**config.mk**
```make
export PLATFORM = ihp-sg13g2
export DESIGN_NAME = sync_marker_seq
export DESIGN_NICKNAME = d
export VERILOG_FILES = /design/src/rtl/sync_marker_seq.sv
export SDC_FILE = /design/constraint.sdc
export NUM_CORES = 1
export LEC_CHECK = 0
export BUFFER_PORTS_ARGS = -buffer_cell sg13g2_buf_2
export CORE_MARGIN = 20
export CORE_UTILIZATION = 59
export DETAILED_ROUTE_END_ITERATION = 10
export GPL_TIMING_DRIVEN = 0
export PLACE_DENSITY = 0.86
export SYNTH_ARGS = -nofsm -noshare
export SYNTH_HDL_FRONTEND = slang
export SYNTH_SLANG_ARGS = --single-unit
```
**constraint.sdc**
```tcl
create_clock -name clock -period 3.4 [get_ports clock]
set_input_delay 1.02 -clock clock [delete_from_list [all_inputs] [get_ports clock]]
set_output_delay 1.02 -clock clock [all_outputs]
set_load 0.05 [all_outputs]
```
**src/rtl/sync_marker_seq.sv**
```systemverilog
// Sync-marker transmitter: emits the INIT/TRAIN/VCTM/DELAY/TEXE/LEAK/SIM_EXIT
// marker stream as valid/inst/id commit beats, with optional gaps or fillers.
module sync_marker_seq #(
  parameter int TRAIN_ROUNDS = 2,
  parameter int GAP_W        = 8,
  parameter int ID_W         = 8
) (
  input  logic             clock,
  input  logic             reset,
  input  logic             start,
  input  logic [GAP_W-1:0] gap,
  input  logic             fill_nop,
  input  logic             skip_delay,
  input  logic             abort,
  input  logic             out_ready,
  output logic             out_valid,
  output logic [31:0]      out_inst,
  output logic [ID_W-1:0]  out_id,
  output logic             busy,
  output logic             done
);

  localparam int RND_W = (TRAIN_ROUNDS > 0) ? $clog2(TRAIN_ROUNDS + 1) : 1;

  localparam logic [3:0] K_VCTM_START  = 4'd0;
  localparam logic [3:0] K_VCTM_END    = 4'd1;
  localparam logic [3:0] K_DELAY_START = 4'd2;
  localparam logic [3:0] K_DELAY_END   = 4'd3;
  localparam logic [3:0] K_TEXE_START  = 4'd4;
  localparam logic [3:0] K_TEXE_END    = 4'd5;
  localparam logic [3:0] K_LEAK_START  = 4'd6;
  localparam logic [3:0] K_LEAK_END    = 4'd7;
  localparam logic [3:0] K_INIT_START  = 4'd8;
  localparam logic [3:0] K_INIT_END    = 4'd9;
  localparam logic [3:0] K_TRAIN_START = 4'd12;
  localparam logic [3:0] K_TRAIN_END   = 4'd13;
  localparam logic [3:0] K_SIM_EXIT    = 4'd14;

  localparam logic [31:0] FILLER_INST = 32'h0000_0013;

  typedef enum logic [1:0] {
    ST_IDLE,
    ST_EMIT,
    ST_GAP,
    ST_DONE
  } state_t;

  state_t           state_reg, state_next;
  logic [3:0]       marker_reg, marker_next, marker_adv;
  logic [RND_W-1:0] round_reg, round_next;
  logic [GAP_W-1:0] gap_cnt_reg, gap_cnt_next;
  logic [GAP_W-1:0] gap_cfg_reg, gap_cfg_next;
  logic             fill_cfg_reg, fill_cfg_next;
  logic             skip_cfg_reg, skip_cfg_next;
  logic [ID_W-1:0]  id_reg, id_next;
  logic             last_round;
  logic             accept;

  // slti x0, x0, k
  function automatic logic [31:0] encode_marker(input logic [3:0] k);
    return {8'h00, k, 20'h02013};
  endfunction

  always_ff @(posedge clock or posedge reset) begin
    if (reset) begin
      state_reg    <= ST_IDLE;
      marker_reg   <= K_INIT_START;
      round_reg    <= '0;
      gap_cnt_reg  <= '0;
      gap_cfg_reg  <= '0;
      fill_cfg_reg <= 1'b0;
      skip_cfg_reg <= 1'b0;
      id_reg       <= '0;
    end else begin
      state_reg    <= state_next;
      marker_reg   <= marker_next;
      round_reg    <= round_next;
      gap_cnt_reg  <= gap_cnt_next;
      gap_cfg_reg  <= gap_cfg_next;
      fill_cfg_reg <= fill_cfg_next;
      skip_cfg_reg <= skip_cfg_next;
      id_reg       <= id_next;
    end
  end

  // The TRAIN_END being accepted right now closes the final round.
  assign last_round = (({1'b0, round_reg} + (RND_W + 1)'(1)) == (RND_W + 1)'(TRAIN_ROUNDS));

  always_comb begin
    marker_adv = K_SIM_EXIT;
    case (marker_reg)
      K_INIT_START:  marker_adv = K_INIT_END;
      K_INIT_END:    marker_adv = (TRAIN_ROUNDS > 0) ? K_TRAIN_START : K_VCTM_START;
      K_TRAIN_START: marker_adv = K_TRAIN_END;
      K_TRAIN_END:   marker_adv = last_round ? K_VCTM_START : K_TRAIN_START;
      K_VCTM_START:  marker_adv = skip_cfg_reg ? K_TEXE_START : K_DELAY_START;
      K_DELAY_START: marker_adv = K_DELAY_END;
      K_DELAY_END:   marker_adv = K_TEXE_START;
      K_TEXE_START:  marker_adv = K_TEXE_END;
      K_TEXE_END:    marker_adv = K_LEAK_START;
      K_LEAK_START:  marker_adv = K_LEAK_END;
      K_LEAK_END:    marker_adv = K_VCTM_END;
      K_VCTM_END:    marker_adv = K_SIM_EXIT;
      default:       marker_adv = K_SIM_EXIT;
    endcase
  end

  always_comb begin
    out_valid = (state_reg == ST_EMIT) || ((state_reg == ST_GAP) && fill_cfg_reg);
    out_inst  = '0;
    if (state_reg == ST_EMIT) begin
      out_inst = encode_marker(marker_reg);
    end else if ((state_reg == ST_GAP) && fill_cfg_reg) begin
      out_inst = FILLER_INST;
    end
    out_id = id_reg;
    busy   = (state_reg == ST_EMIT) || (state_reg == ST_GAP);
    done   = (state_reg == ST_DONE);
  end

  assign accept = out_valid && out_ready;

  always_comb begin
    state_next    = state_reg;
    marker_next   = marker_reg;
    round_next    = round_reg;
    gap_cnt_next  = gap_cnt_reg;
    gap_cfg_next  = gap_cfg_reg;
    fill_cfg_next = fill_cfg_reg;
    skip_cfg_next = skip_cfg_reg;
    id_next       = id_reg;

    if (abort) begin
      state_next   = ST_IDLE;
      gap_cnt_next = '0;
    end else begin
      case (state_reg)
        ST_IDLE, ST_DONE: begin
          if (start) begin
            gap_cfg_next  = gap;
            fill_cfg_next = fill_nop;
            skip_cfg_next = skip_delay;
            marker_next   = K_INIT_START;
            round_next    = '0;
            gap_cnt_next  = '0;
            id_next       = '0;
            state_next    = ST_EMIT;
          end
        end
        ST_EMIT: begin
          if (accept) begin
            id_next = id_reg + ID_W'(1);
            if (marker_reg == K_SIM_EXIT) begin
              state_next = ST_DONE;
            end else begin
              // Advance now; the marker is not shown again during the gap.
              marker_next = marker_adv;
              if (marker_reg == K_TRAIN_END) begin
                round_next = round_reg + RND_W'(1);
              end
              if (gap_cfg_reg != '0) begin
                gap_cnt_next = gap_cfg_reg;
                state_next   = ST_GAP;
              end
            end
          end
        end
        ST_GAP: begin
          if (!fill_cfg_reg || out_ready) begin
            gap_cnt_next = gap_cnt_reg - GAP_W'(1);
            if (fill_cfg_reg) begin
              id_next = id_reg + ID_W'(1);
            end
            if (gap_cnt_reg == GAP_W'(1)) begin
              state_next = ST_EMIT;
            end
          end
        end
        default: state_next = ST_IDLE;
      endcase
    end
  end

endmodule

```
**ihp-sg13g2_excerpts/config.mk**
```make
# Some lines of ihp-sg13g2/config.mk
# A value set with ?= is a default, which the design's own settings replace.
export DONT_USE_CELLS += \
sg13g2_lgcp_1 \
sg13g2_sighold \
sg13g2_slgcp_1 \
sg13g2_dfrbp_2
export IO_PLACER_V ?= Metal2
export IO_PLACER_H ?= Metal3
export CORE_MARGIN ?= 17.5
export PLACE_DENSITY ?= 0.65
export MIN_ROUTING_LAYER    ?= Metal2
export MAX_ROUTING_LAYER    ?= Metal5
```
**ihp-sg13g2_excerpts/tech.lef**
```lef
# Some lines of ihp-sg13g2/lef/sg13g2_tech.lef
LAYER Metal2
  TYPE ROUTING ;
  DIRECTION VERTICAL ;
  PITCH 0.48 ;
  WIDTH 0.20 ;
END Metal2
LAYER Metal3
  TYPE ROUTING ;
  DIRECTION HORIZONTAL ;
  PITCH 0.42 ;
  WIDTH 0.20 ;
END Metal3
LAYER Metal4
  TYPE ROUTING ;
  DIRECTION VERTICAL ;
  PITCH 0.48 ;
  WIDTH 0.20 ;
END Metal4
LAYER Metal5
  TYPE ROUTING ;
  DIRECTION HORIZONTAL ;
  PITCH 0.42 ;
  WIDTH 0.20 ;
END Metal5
# Some lines of ihp-sg13g2/lef/sg13g2_stdcell.lef
SITE CoreSite
  CLASS CORE ;
  SIZE 0.48 BY 3.78 ;
END CoreSite
```
**ihp-sg13g2_excerpts/setRC.tcl**
```tcl
# Some lines of ihp-sg13g2/setRC.tcl
# kohm/um and pF/um, for estimates until the routed wires are extracted.
set_layer_rc -layer Metal2 -resistance 2.53519E-03 -capacitance 1.69121E-04
set_layer_rc -layer Metal3 -resistance 1.54329E-03 -capacitance 1.82832E-04
set_layer_rc -layer Metal4 -resistance 6.31424E-04 -capacitance 1.66454E-04
set_layer_rc -layer Metal5 -resistance 6.84051E-04 -capacitance 8.57431E-05
set_wire_rc -signal -resistance 2.07259E-03 -capacitance 1.73072E-04
set_wire_rc -clock -resistance 2.48603E-03 -capacitance 1.44812E-04
```
**ihp-sg13g2_excerpts/cells.lib**
```liberty
/* Parts of the Liberty data used for synthesis and timing (excerpt, values as in the source). It
   holds, for a selection of cell families, the type with the most instances after synthesis. It
   also covers part of the worst setup path after synthesis. Some of that path's arcs have their
   delay table, in full. Of an arc's conditions, only those that set its delay on the path are kept.
   Other cells, attributes and tables are omitted. */
/* ihp-sg13g2/lib/sg13g2_stdcell_typ_1p20V_25C.lib */
library (sg13g2_stdcell_typ_1p20V_25C) {
  delay_model : table_lookup;
  capacitive_load_unit (1,pf);
  leakage_power_unit : "1pW";
  time_unit : "1ns";
  voltage_unit : "1V";
  nom_temperature : 25;
  nom_voltage : 1.2;
  operating_conditions (sg13g2_stdcell_typ_1p20V_25C) {
    process : 1;
    temperature : 25;
    voltage : 1.2;
  }
  lu_table_template (TIMING_DELAY_7x7ds1) {
    variable_1 : input_net_transition;
    variable_2 : total_output_net_capacitance;
  }
  cell (sg13g2_a21o_1) {
    area : 12.7008;
    pin (X) {
      direction : "output";
      function : "((A1*A2)+B1)";
      timing () {
        related_pin : "B1";
        timing_sense : positive_unate;
        timing_type : combinational;
        when : "(A1 * !A2)";
        cell_rise (TIMING_DELAY_7x7ds1) {
          index_1 ("0.0186, 0.0966, 0.174, 0.3294, 0.6408, 1.263, 2.5074");
          index_2 ("0.001, 0.0234, 0.039, 0.0648, 0.108, 0.18, 0.3");
          values ( \
            "0.0528939, 0.119182, 0.162454, 0.234033, 0.353477, 0.552233, 0.883901", \
            "0.0869486, 0.154797, 0.198204, 0.269648, 0.389098, 0.588219, 0.919637", \
            "0.1082, 0.178382, 0.221807, 0.293328, 0.412742, 0.611809, 0.94361", \
            "0.137853, 0.21279, 0.256154, 0.327663, 0.447181, 0.64617, 0.977618", \
            "0.178423, 0.263195, 0.306937, 0.377996, 0.497731, 0.696729, 1.02797", \
            "0.22932, 0.331993, 0.376173, 0.446838, 0.56613, 0.765371, 1.09687", \
            "0.294517, 0.42102, 0.470715, 0.5439, 0.663556, 0.86313, 1.19448" \
          );
        }
      }
    }
    pin (A1) {
      direction : "input";
      capacitance : 0.00271758;
      rise_capacitance : 0.00270998;
      fall_capacitance : 0.00272519;
    }
    pin (A2) {
      direction : "input";
      capacitance : 0.00280734;
      rise_capacitance : 0.00285139;
      fall_capacitance : 0.00276328;
    }
    pin (B1) {
      direction : "input";
      capacitance : 0.00263163;
      rise_capacitance : 0.00269596;
      fall_capacitance : 0.00256731;
    }
  }
  cell (sg13g2_buf_1) {
    area : 7.2576;
    cell_leakage_power : 110.317;
    pin (X) {
      direction : "output";
      function : "A";
    }
    pin (A) {
      direction : "input";
      capacitance : 0.00226339;
      rise_capacitance : 0.00229273;
      fall_capacitance : 0.00223405;
    }
  }
  cell (sg13g2_dfrbpq_1) {
    area : 48.9888;
    cell_leakage_power : 510.516;
    pin (Q) {
      direction : "output";
      function : "IQ";
      timing () {
        related_pin : "CLK";
        timing_sense : non_unate;
        timing_type : rising_edge;
        cell_rise (TIMING_DELAY_7x7ds1) {
          index_1 ("0.0186, 0.0966, 0.174, 0.3294, 0.6408, 1.263, 2.5074");
          index_2 ("0.001, 0.0234, 0.039, 0.0648, 0.108, 0.18, 0.3");
          values ( \
            "0.156312, 0.221556, 0.264872, 0.336742, 0.456284, 0.655461, 0.98727", \
            "0.193883, 0.259702, 0.303134, 0.374646, 0.494267, 0.693571, 1.02603", \
            "0.219552, 0.28525, 0.328671, 0.400172, 0.519756, 0.718981, 1.05283", \
            "0.258003, 0.323679, 0.367198, 0.438686, 0.558207, 0.75734, 1.0894", \
            "0.313349, 0.378983, 0.422406, 0.494019, 0.613563, 0.812697, 1.14462", \
            "0.389671, 0.455303, 0.498808, 0.570266, 0.689911, 0.889149, 1.22102", \
            "0.492522, 0.55849, 0.601935, 0.673454, 0.793027, 0.992345, 1.32417" \
          );
        }
      }
    }
    pin (CLK) {
      direction : "input";
      capacitance : 0.00276968;
      rise_capacitance : 0.00296935;
      fall_capacitance : 0.00253673;
    }
    pin (D) {
      direction : "input";
      capacitance : 0.00141962;
      rise_capacitance : 0.00140953;
      fall_capacitance : 0.00142972;
    }
    pin (RESET_B) {
      direction : "input";
      capacitance : 0.00508666;
      rise_capacitance : 0.00509659;
      fall_capacitance : 0.00507838;
    }
    ff (IQ,IQN) {
      clear : "RESET_B'";
      clocked_on : "CLK";
      next_state : "D";
    }
  }
  cell (sg13g2_inv_4) {
    area : 10.8864;
    pin (Y) {
      direction : "output";
      function : "!(A)";
      timing () {
        related_pin : "A";
        timing_sense : negative_unate;
        timing_type : combinational;
        cell_rise (TIMING_DELAY_7x7ds1) {
          index_1 ("0.0186, 0.0966, 0.174, 0.3294, 0.6408, 1.263, 2.5074");
          index_2 ("0.001, 0.0936, 0.156, 0.2592, 0.432, 0.72, 1.2");
          values ( \
            "0.01671, 0.0844096, 0.127816, 0.19952, 0.319393, 0.519524, 0.852236", \
            "0.031066, 0.126824, 0.17191, 0.243966, 0.363921, 0.563875, 0.897199", \
            "0.0379709, 0.16034, 0.210845, 0.285806, 0.406411, 0.6062, 0.939507", \
            "0.0459545, 0.212193, 0.275806, 0.363018, 0.491678, 0.694287, 1.02737", \
            "0.0547583, 0.287164, 0.373185, 0.487323, 0.642389, 0.864387, 1.20605", \
            "0.0626853, 0.384039, 0.507319, 0.662527, 0.868879, 1.14411, 1.53181", \
            "0.0663318, 0.503964, 0.678712, 0.903827, 1.19042, 1.56368, 2.05668" \
          );
        }
      }
    }
    pin (A) {
      direction : "input";
      capacitance : 0.0112211;
      rise_capacitance : 0.0114223;
      fall_capacitance : 0.0110198;
    }
  }
  cell (sg13g2_nand3_1) {
    area : 9.072;
    cell_leakage_power : 87.1848;
    pin (Y) {
      direction : "output";
      function : "!(A*B*C)";
    }
    pin (A) {
      direction : "input";
      capacitance : 0.00287977;
      rise_capacitance : 0.00291574;
      fall_capacitance : 0.0028438;
    }
    pin (B) {
      direction : "input";
      capacitance : 0.00300949;
      rise_capacitance : 0.00311491;
      fall_capacitance : 0.00290407;
    }
    pin (C) {
      direction : "input";
      capacitance : 0.00297917;
      rise_capacitance : 0.00310025;
      fall_capacitance : 0.00285809;
    }
  }
  cell (sg13g2_o21ai_1) {
    area : 9.072;
    cell_leakage_power : 126.64;
    pin (Y) {
      direction : "output";
      function : "!((A1+A2)*B1)";
    }
    pin (A1) {
      direction : "input";
      capacitance : 0.00337155;
      rise_capacitance : 0.00346418;
      fall_capacitance : 0.00327892;
    }
    pin (A2) {
      direction : "input";
      capacitance : 0.0033406;
      rise_capacitance : 0.00352754;
      fall_capacitance : 0.00315366;
    }
    pin (B1) {
      direction : "input";
      capacitance : 0.00320963;
      rise_capacitance : 0.00329962;
      fall_capacitance : 0.00311964;
    }
  }
}
```
After elaboration in Yosys (flattened, before gate mapping)
Index checks and enable logic that the tools add are counted.
W data, S select, Z words.
{"block": "op_classes", "reduce_logical": 17, "bitwise": 1, "n_addsub": 4, "mux": 33, "eq_ne": 29}
{"op": "$mux W8", "count": 9}
{"op": "$pmux W8 S3", "count": 2}
{"op": "$pmux W4 S11", "count": 1}
{"op": "$mux W24", "count": 1}
{"op": "$mux W2", "count": 11}
{"op": "$eq A4 B4 Y1 const B", "count": 5}
{"op": "$reduce_and A5 Y1", "count": 4}
{"op": "$eq A4 B3 Y1 const B", "count": 4}
{"op": "$mux W4", "count": 4}
{"op": "$ne A3 B2 Y1 const B", "count": 3}
{"op": "$ne A3 B3 Y1 const B", "count": 3}
{"op": "$add A8 B1 Y8 const B", "count": 1}
{"op": "$eq A4 B2 Y1 const B", "count": 2}
{"op": "$eq A8 B1 Y1 const B", "count": 1}
{"op": "$ne A2 B2 Y1 const B", "count": 4}
{"op": "$pmux W4 S2", "count": 1}
{"op": "$reduce_bool A8 Y1", "count": 1}
{"op": "$sub A8 B1 Y8 const B", "count": 1}
{"op": "$pmux W2 S3", "count": 1}
{"op": "$reduce_and A6 Y1", "count": 1}
{"op": "$mux W5", "count": 1}
{"op": "$eq A2 B2 Y1 const B", "count": 2}
{"op": "$logic_not A4 Y1", "count": 1}
{"op": "$ne A2 B1 Y1 const B", "count": 2}
{"op": "15 further kinds", "count": 18}
{"block": "totals", "in_bits": 15, "output_inout_bits": 43, "word_cells": 92, "ff_bits": 34}

Logic depth before layout (Yosys ltp)
{"block": "logic_depth", "ltp_word": 7, "ltp_mapped": 7, "ltp_nobuf": 6}

Least setup slack after synthesis
Ideal clock, no wire load.
{"block": "synth_path", "path_type": "register to output", "from": "register state_reg[0]", "to": "output out_inst[0]", "arrival_time_ps": 974, "n_path_buf": 1, "path_slack_ps": 1406, "required_ps": 2380, "path_stages_with_launch": 5, "cell_sequence": "dfrbpq_1 > nand2b_2 > inv_4 > a21o_1 > buf_1"}
{"block": "synth_via", "elab_chain_cells": 4, "word_cells_on_any_way": 5, "cone_classes": "eq/ne: 2; mux: 2; reduce/logical: 1"}
{"element": "from (decl)", "line_no": "48", "source": "state_t state_reg, state_next;"}
{"element": "from (signal assigned)", "line_no": "75", "source": "state_reg <= state_next;"}
{"element": "$eq A2 B2 Y1", "line_no": "113", "source": "end else if ((state_reg == ST_GAP) && fill_cfg_reg) begin"}
{"element": "$logic_and A1 B1 Y1", "line_no": "113"}
{"element": "$mux W5", "line_no": "113"}
{"element": "$mux W24 *", "line_no": "111", "source": "if (state_reg == ST_EMIT) begin"}
{"element": "to (decl)", "line_no": "17", "source": "output logic [31:0] out_inst,"}
Mark *: on every way between the ends. The rest lies on a longest branch, timed or not.

Worst setup path after layout
{"block": "layout_path", "from": "register state_reg[1]", "to": "output busy"}
{"block": "layout_via", "elab_chain_cells": 2, "word_cells_on_any_way": 3, "cone_classes": "eq/ne: 2; reduce/logical: 1"}
{"element": "$eq A2 B1 Y1 or $eq A2 B2 Y1 (tied branches)", "line_no": "117", "source": "busy = (state_reg == ST_EMIT) || (state_reg == ST_GAP);"}
{"element": "$logic_or A1 B1 Y1 *", "line_no": "117"}
{"element": "to (decl)", "line_no": "19", "source": "output logic busy,"}
Marked as above.

The excerpt's cells in the synthesized netlist
{"cell": "dfrbpq_1", "count": 34, "area_um2": 1665.6}
{"cell": "buf_1", "count": 29, "area_um2": 210.5}
{"cell": "o21ai_1", "count": 19, "area_um2": 172.4}
{"cell": "nand3_1", "count": 18, "area_um2": 163.3}
{"cell": "a21o_1", "count": 10, "area_um2": 127.0}
{"cell": "inv_4", "count": 1, "area_um2": 10.9}
{"cell": "types not in the excerpt (29)", "count": 153, "area_um2": 1592.7}
{"cell": "all cells", "count": 264, "area_um2": 3942.3}

Worst setup path after synthesis, arc by arc
Ideal clock, no wire load.
{"block": "synth_path_start", "path_type": "register to output", "launch_clk_at_ns": 0.0000}
{"cell": "dfrbpq_1", "pins": "CLK -> Q", "edge_in_out": "rise -> rise", "input_transition_ns": 0.0000, "load_cap_pF": 0.0292, "cell_delay_ns": 0.2285}
{"cell": "nand2b_2", "pins": "B -> Y", "edge_in_out": "rise -> fall", "input_transition_ns": 0.1263, "load_cap_pF": 0.0282, "cell_delay_ns": 0.1310}
{"cell": "inv_4", "pins": "A -> Y", "edge_in_out": "fall -> rise", "input_transition_ns": 0.1092, "load_cap_pF": 0.0728, "cell_delay_ns": 0.1098}
{"cell": "a21o_1", "pins": "B1 -> X", "edge_in_out": "rise -> rise", "input_transition_ns": 0.0929, "load_cap_pF": 0.0569, "cell_delay_ns": 0.2460}
{"cell": "buf_1", "pins": "A -> X", "edge_in_out": "rise -> rise", "input_transition_ns": 0.2399, "load_cap_pF": 0.0500, "cell_delay_ns": 0.2585}
{"block": "synth_capture", "arrival_time_ns": 0.9739, "required_ns": 2.3800, "path_slack_ns": 1.4061}

==> key figures <==
Outcome
  – Outcome: complete, no violations

Yosys
  – Post-synthesis compound-gate area fraction: 13.34%
  – Synth unique cells: 35
  – Avg Inst Size Synth: ~15 um2
  – Largest family of logic cells by synthesized area: simple AND/OR/NAND/NOR gates
  – FF+latch count, synth: 34
  – Syn Inst Count: approximately 260
  – Main flop type after synthesis: dfrbpq_1
  – Warnings, synthesis: 1
  – Dominant cell type by area after synthesis: dfrbpq_1
  – Mux contribution to synthesized area: about 5.5%
  – Xor and xnor area share after synthesis: less than 1%
  – Post-synthesis sequential area ratio: 42.25%
  – Area fraction of the dominant cell type after synthesis: a little over two fifths
  – Cell Area, Synth: ~0.0039 mm2
  – Largest cells by area after synthesis: dfrbpq_1 (42%), mux2_1 (5.5%), buf_1 (5.3%), o21ai_1 (4.4%), nand3_1 (4.1%)
  – Simple-gate portion of the synthesized area: 28.63%

Routing
  – Via Count: around 2,100
  – 1st-iter DRT viols: around 170
  – Metal3 routed WL: around 3.4 mm
  – First-pass DRT Iterations: 4
  – Final WL: a little over 8 mm
  – DRT Metal2 WL: approximately 4.4 mm
  – Metal4 WL post-DR: 333 um
  – Via density: about 5.9
  – Post-route DRC: 0
  – DRT antenna net count: 0
  – Routed length per instance: approximately 23 um

Timing
  – Max_slew headroom: 87.96%
  – # setup viols final: 0
  – Final hold violations: 0
  – Max-fanout violation count: 0
  – Fin crit share: a little over two thirds
  – Worst Skew: between 0.004 and 0.005 ns
  – Max Slew Vio Count: 0
  – Slew @ Worst Pin: just over 0.3 ns
  – RSZ-0062 raised after global routing: no
  – Final Critical Period: between 2 and 2.5 ns
  – Max Clk Rate: between 400 and 500 MHz
  – Setup TNS: 0 ns

Worst setup path
  – Reg2reg start: state_reg[1]
  – CP Cell Sequence: buf_8 -> buf_1 -> nor2b_2 -> nor2_2 -> buf_1 -> inv_1 -> buf_2
  – WS Path Type: reg2out
  – CP arrival: 1.34 ns
  – Cell mode on critical path: buf_1
  – R2R depth: 9
  – Worst Path Max Fanout: 8
  – Max incr delay on CP: roughly 0.20 ns
  – CP Capture Type: output port
  – Cell family with most CP delay: buffers and inverters
  – Worst r2r dst: gap_cfg_reg[0]
  – CP Launch Type: register
  – Flop-to-flop setup slack: between 1.5 and 2 ns
  – Buffers & Inverters on Critical Path: 5
  – Required time of the worst setup path: 2.38 ns
  – Crit-path slowest cell: dfrbpq_1

Global route
  – Initial antenna violation count: 0
  – Global route overflow: 0
  – First-pass GRT wire length: between 10 and 15 mm
  – Vias in the first global route: between 2,000 and 2,500
  – Largest net degree at the start of global routing: 9
  – GRT Util Overall: between 7 and 8%

Floorplan
  – Die X: ~120 um
  – Initial Util: between 60% and 70%
  – Tap Cells: 0
  – I/O pin total: between 50 and 60
  – Die height: between 100 and 150 um
  – Die footprint: around 0.015 mm2
  – Area of the core: between 0.006 and 0.007 mm2
  – Row count: 20

Finish
  – Non-Filler Instances: roughly 350
  – Design Area, Final: between 0.004 and 0.005 mm2
  – N_diodes: 0
  – Filler cell count: 287
  – Area growth, synth to finish: 18.91%
  – Final nets: approximately 360
  – Register Area: 0.001666 mm2
  – Multi-input gate area: about 0.0019 mm2
  – Share of layout cells above drive strength 1: between 15 and 20%

Clock tree
  – H-Tree Depth: 3
  – Clock sink count: 34
  – Longest Clk Path Bufs: 2
  – Clock latency at the later pin of the worst-skew pair: around 0.22 ns
  – Total CTS buffers: 9
  – CTS tree: built
  – CTS Root Cell: buf_4
  – Clk pin slew, worst setup/hold paths: 0.04 ns
  – Post-CTS Setup Bufs: 0
  – Cts repair resizes: 0
  – # hold bufs at CTS: 0

Power and ir drop
  – Lkg Pwr: ~120 nW
  – Power per cell area: between 300 and 400 mW/mm2
  – VDD IR max: 2.493 mV

Min path
  – WHS Path Cells: 1
  – Hold Path Origin: round_reg[1]
  – Worst Hold End: round_reg[1]
  – Worst Hold Class: reg2reg

Placement
  – Placed Cells: between 300 and 400
  – Placer congestion estimate: ~0.52
  – DP Area: 0.004525 mm2
  – DP HPWL: approximately 6.4 mm
  – Port buffer count: 33

Run
  – # Max-Cap Violations: 0
power by group:
part | total [W] | internal [W] | switching [W]
logic | 0.000762 | 0.000304 | 0.000457
registers | 0.000826 | 0.000737 | 0.0000899
clock network | 0.000201 | 0.000102 | 0.0000990
worst max-delay path by stage:
stage | startpoint | to | cells after the start
after floorplan | state_reg[0] | out_inst[0] | 4
after global placement | reset | marker_reg[1] | 2
after detailed placement | start | out_id[6] | 8
after CTS | state_reg[1] | busy | 7
after global routing | state_reg[1] | busy | 7
final | state_reg[1] | busy | 7
final cells by class:
class                           count  area share (%)
Buffer                             37           7.005
Clock buffer                        9           2.786
Clock inverter                      6          0.6966
Inverter                            9           1.161
Multi-Input combinational cell    183           40.25
Sequential cell                    34           35.53
Tie cell                           24           3.715
Timing Repair Buffer               49           8.862
worst register-to-register path, delay by kind of cell (launching register included):
kind / cells / stage delay [ns]
flip-flops: 1 / 0.19
AND/OR/NAND/NOR: 3 / 0.42
buffers and inverters: 5 / 0.66
multiplexers: 1 / 0.20
cells in the mapped netlist (2+ instances only):
master    number
nor2b_1        4
dfrbpq_1      34
mux2_1        12
inv_1          8
buf_4          3
nand3b_1       4
nand3_1       18
nor2b_2        2
nor2_1        16
and3_1         3
buf_8          2
and2_1         9
a21o_1        10
nand2_1       14
a22oi_1       10
nor4_1         6
and4_1         2
nor3_1        10
nand2b_2       2
a21oi_1       13
buf_1         29
nand2b_1      15
o21ai_1       19
buf_2          3
nor2_2         2
or3_1          2
or4_1          2
or2_1          3
cell families after synthesis:
| family | Yosys count |
|---|---|
| and+or+nand+nor | 118 |
| muxes | 12 |
| buffers and inverters | 46 |
| DFF | 34 |
| xor gates and xnor gates | 1 |
| other | 1 |
| AOI/OAI and AO/OA | 52 |
metal layers:
metal | up-vias | part of all wire (%) | track usage (%)
Metal1 | 1062 | - | -
Metal3 | 71 | 41 | 11.40
Metal5 | - | 0 | 0
Metal2 | 935 | 54 | 20.89
Metal4 | 0 | 4.1 | 0.09791
cells in the final DEF (no fill, tap or decap), drive strengths merged, types with 9 or more instances in the layout:
cell,count
nand2,14
nand3,18
o21ai,19
a21oi,13
tielo,24
dfrbpq,34
mux2,12
nor2,18
a21o,10
a22oi,10
and2,9
buf,95
nand2b,17
nor3,11
inv,15
through the flow:
step | util [%] | setup WS [ns] | power, W | hold slack (ns)
floorplan | - | 1.406 | 0.001390 | 0.2875
global placement | 71.89 | 1.307 | 0.001540 | 0.2960
detailed placement | 73.79 | 1.293 | 0.001584 | 0.3016
CTS | 76.45 | 1.053 | 0.001785 | 0.3191
global route | 76.45 | 0.9494 | 0.001882 | 0.3355
finish | 76.45 | 1.042 | 0.001790 | 0.3189
(Power assumes the default switching activity.)
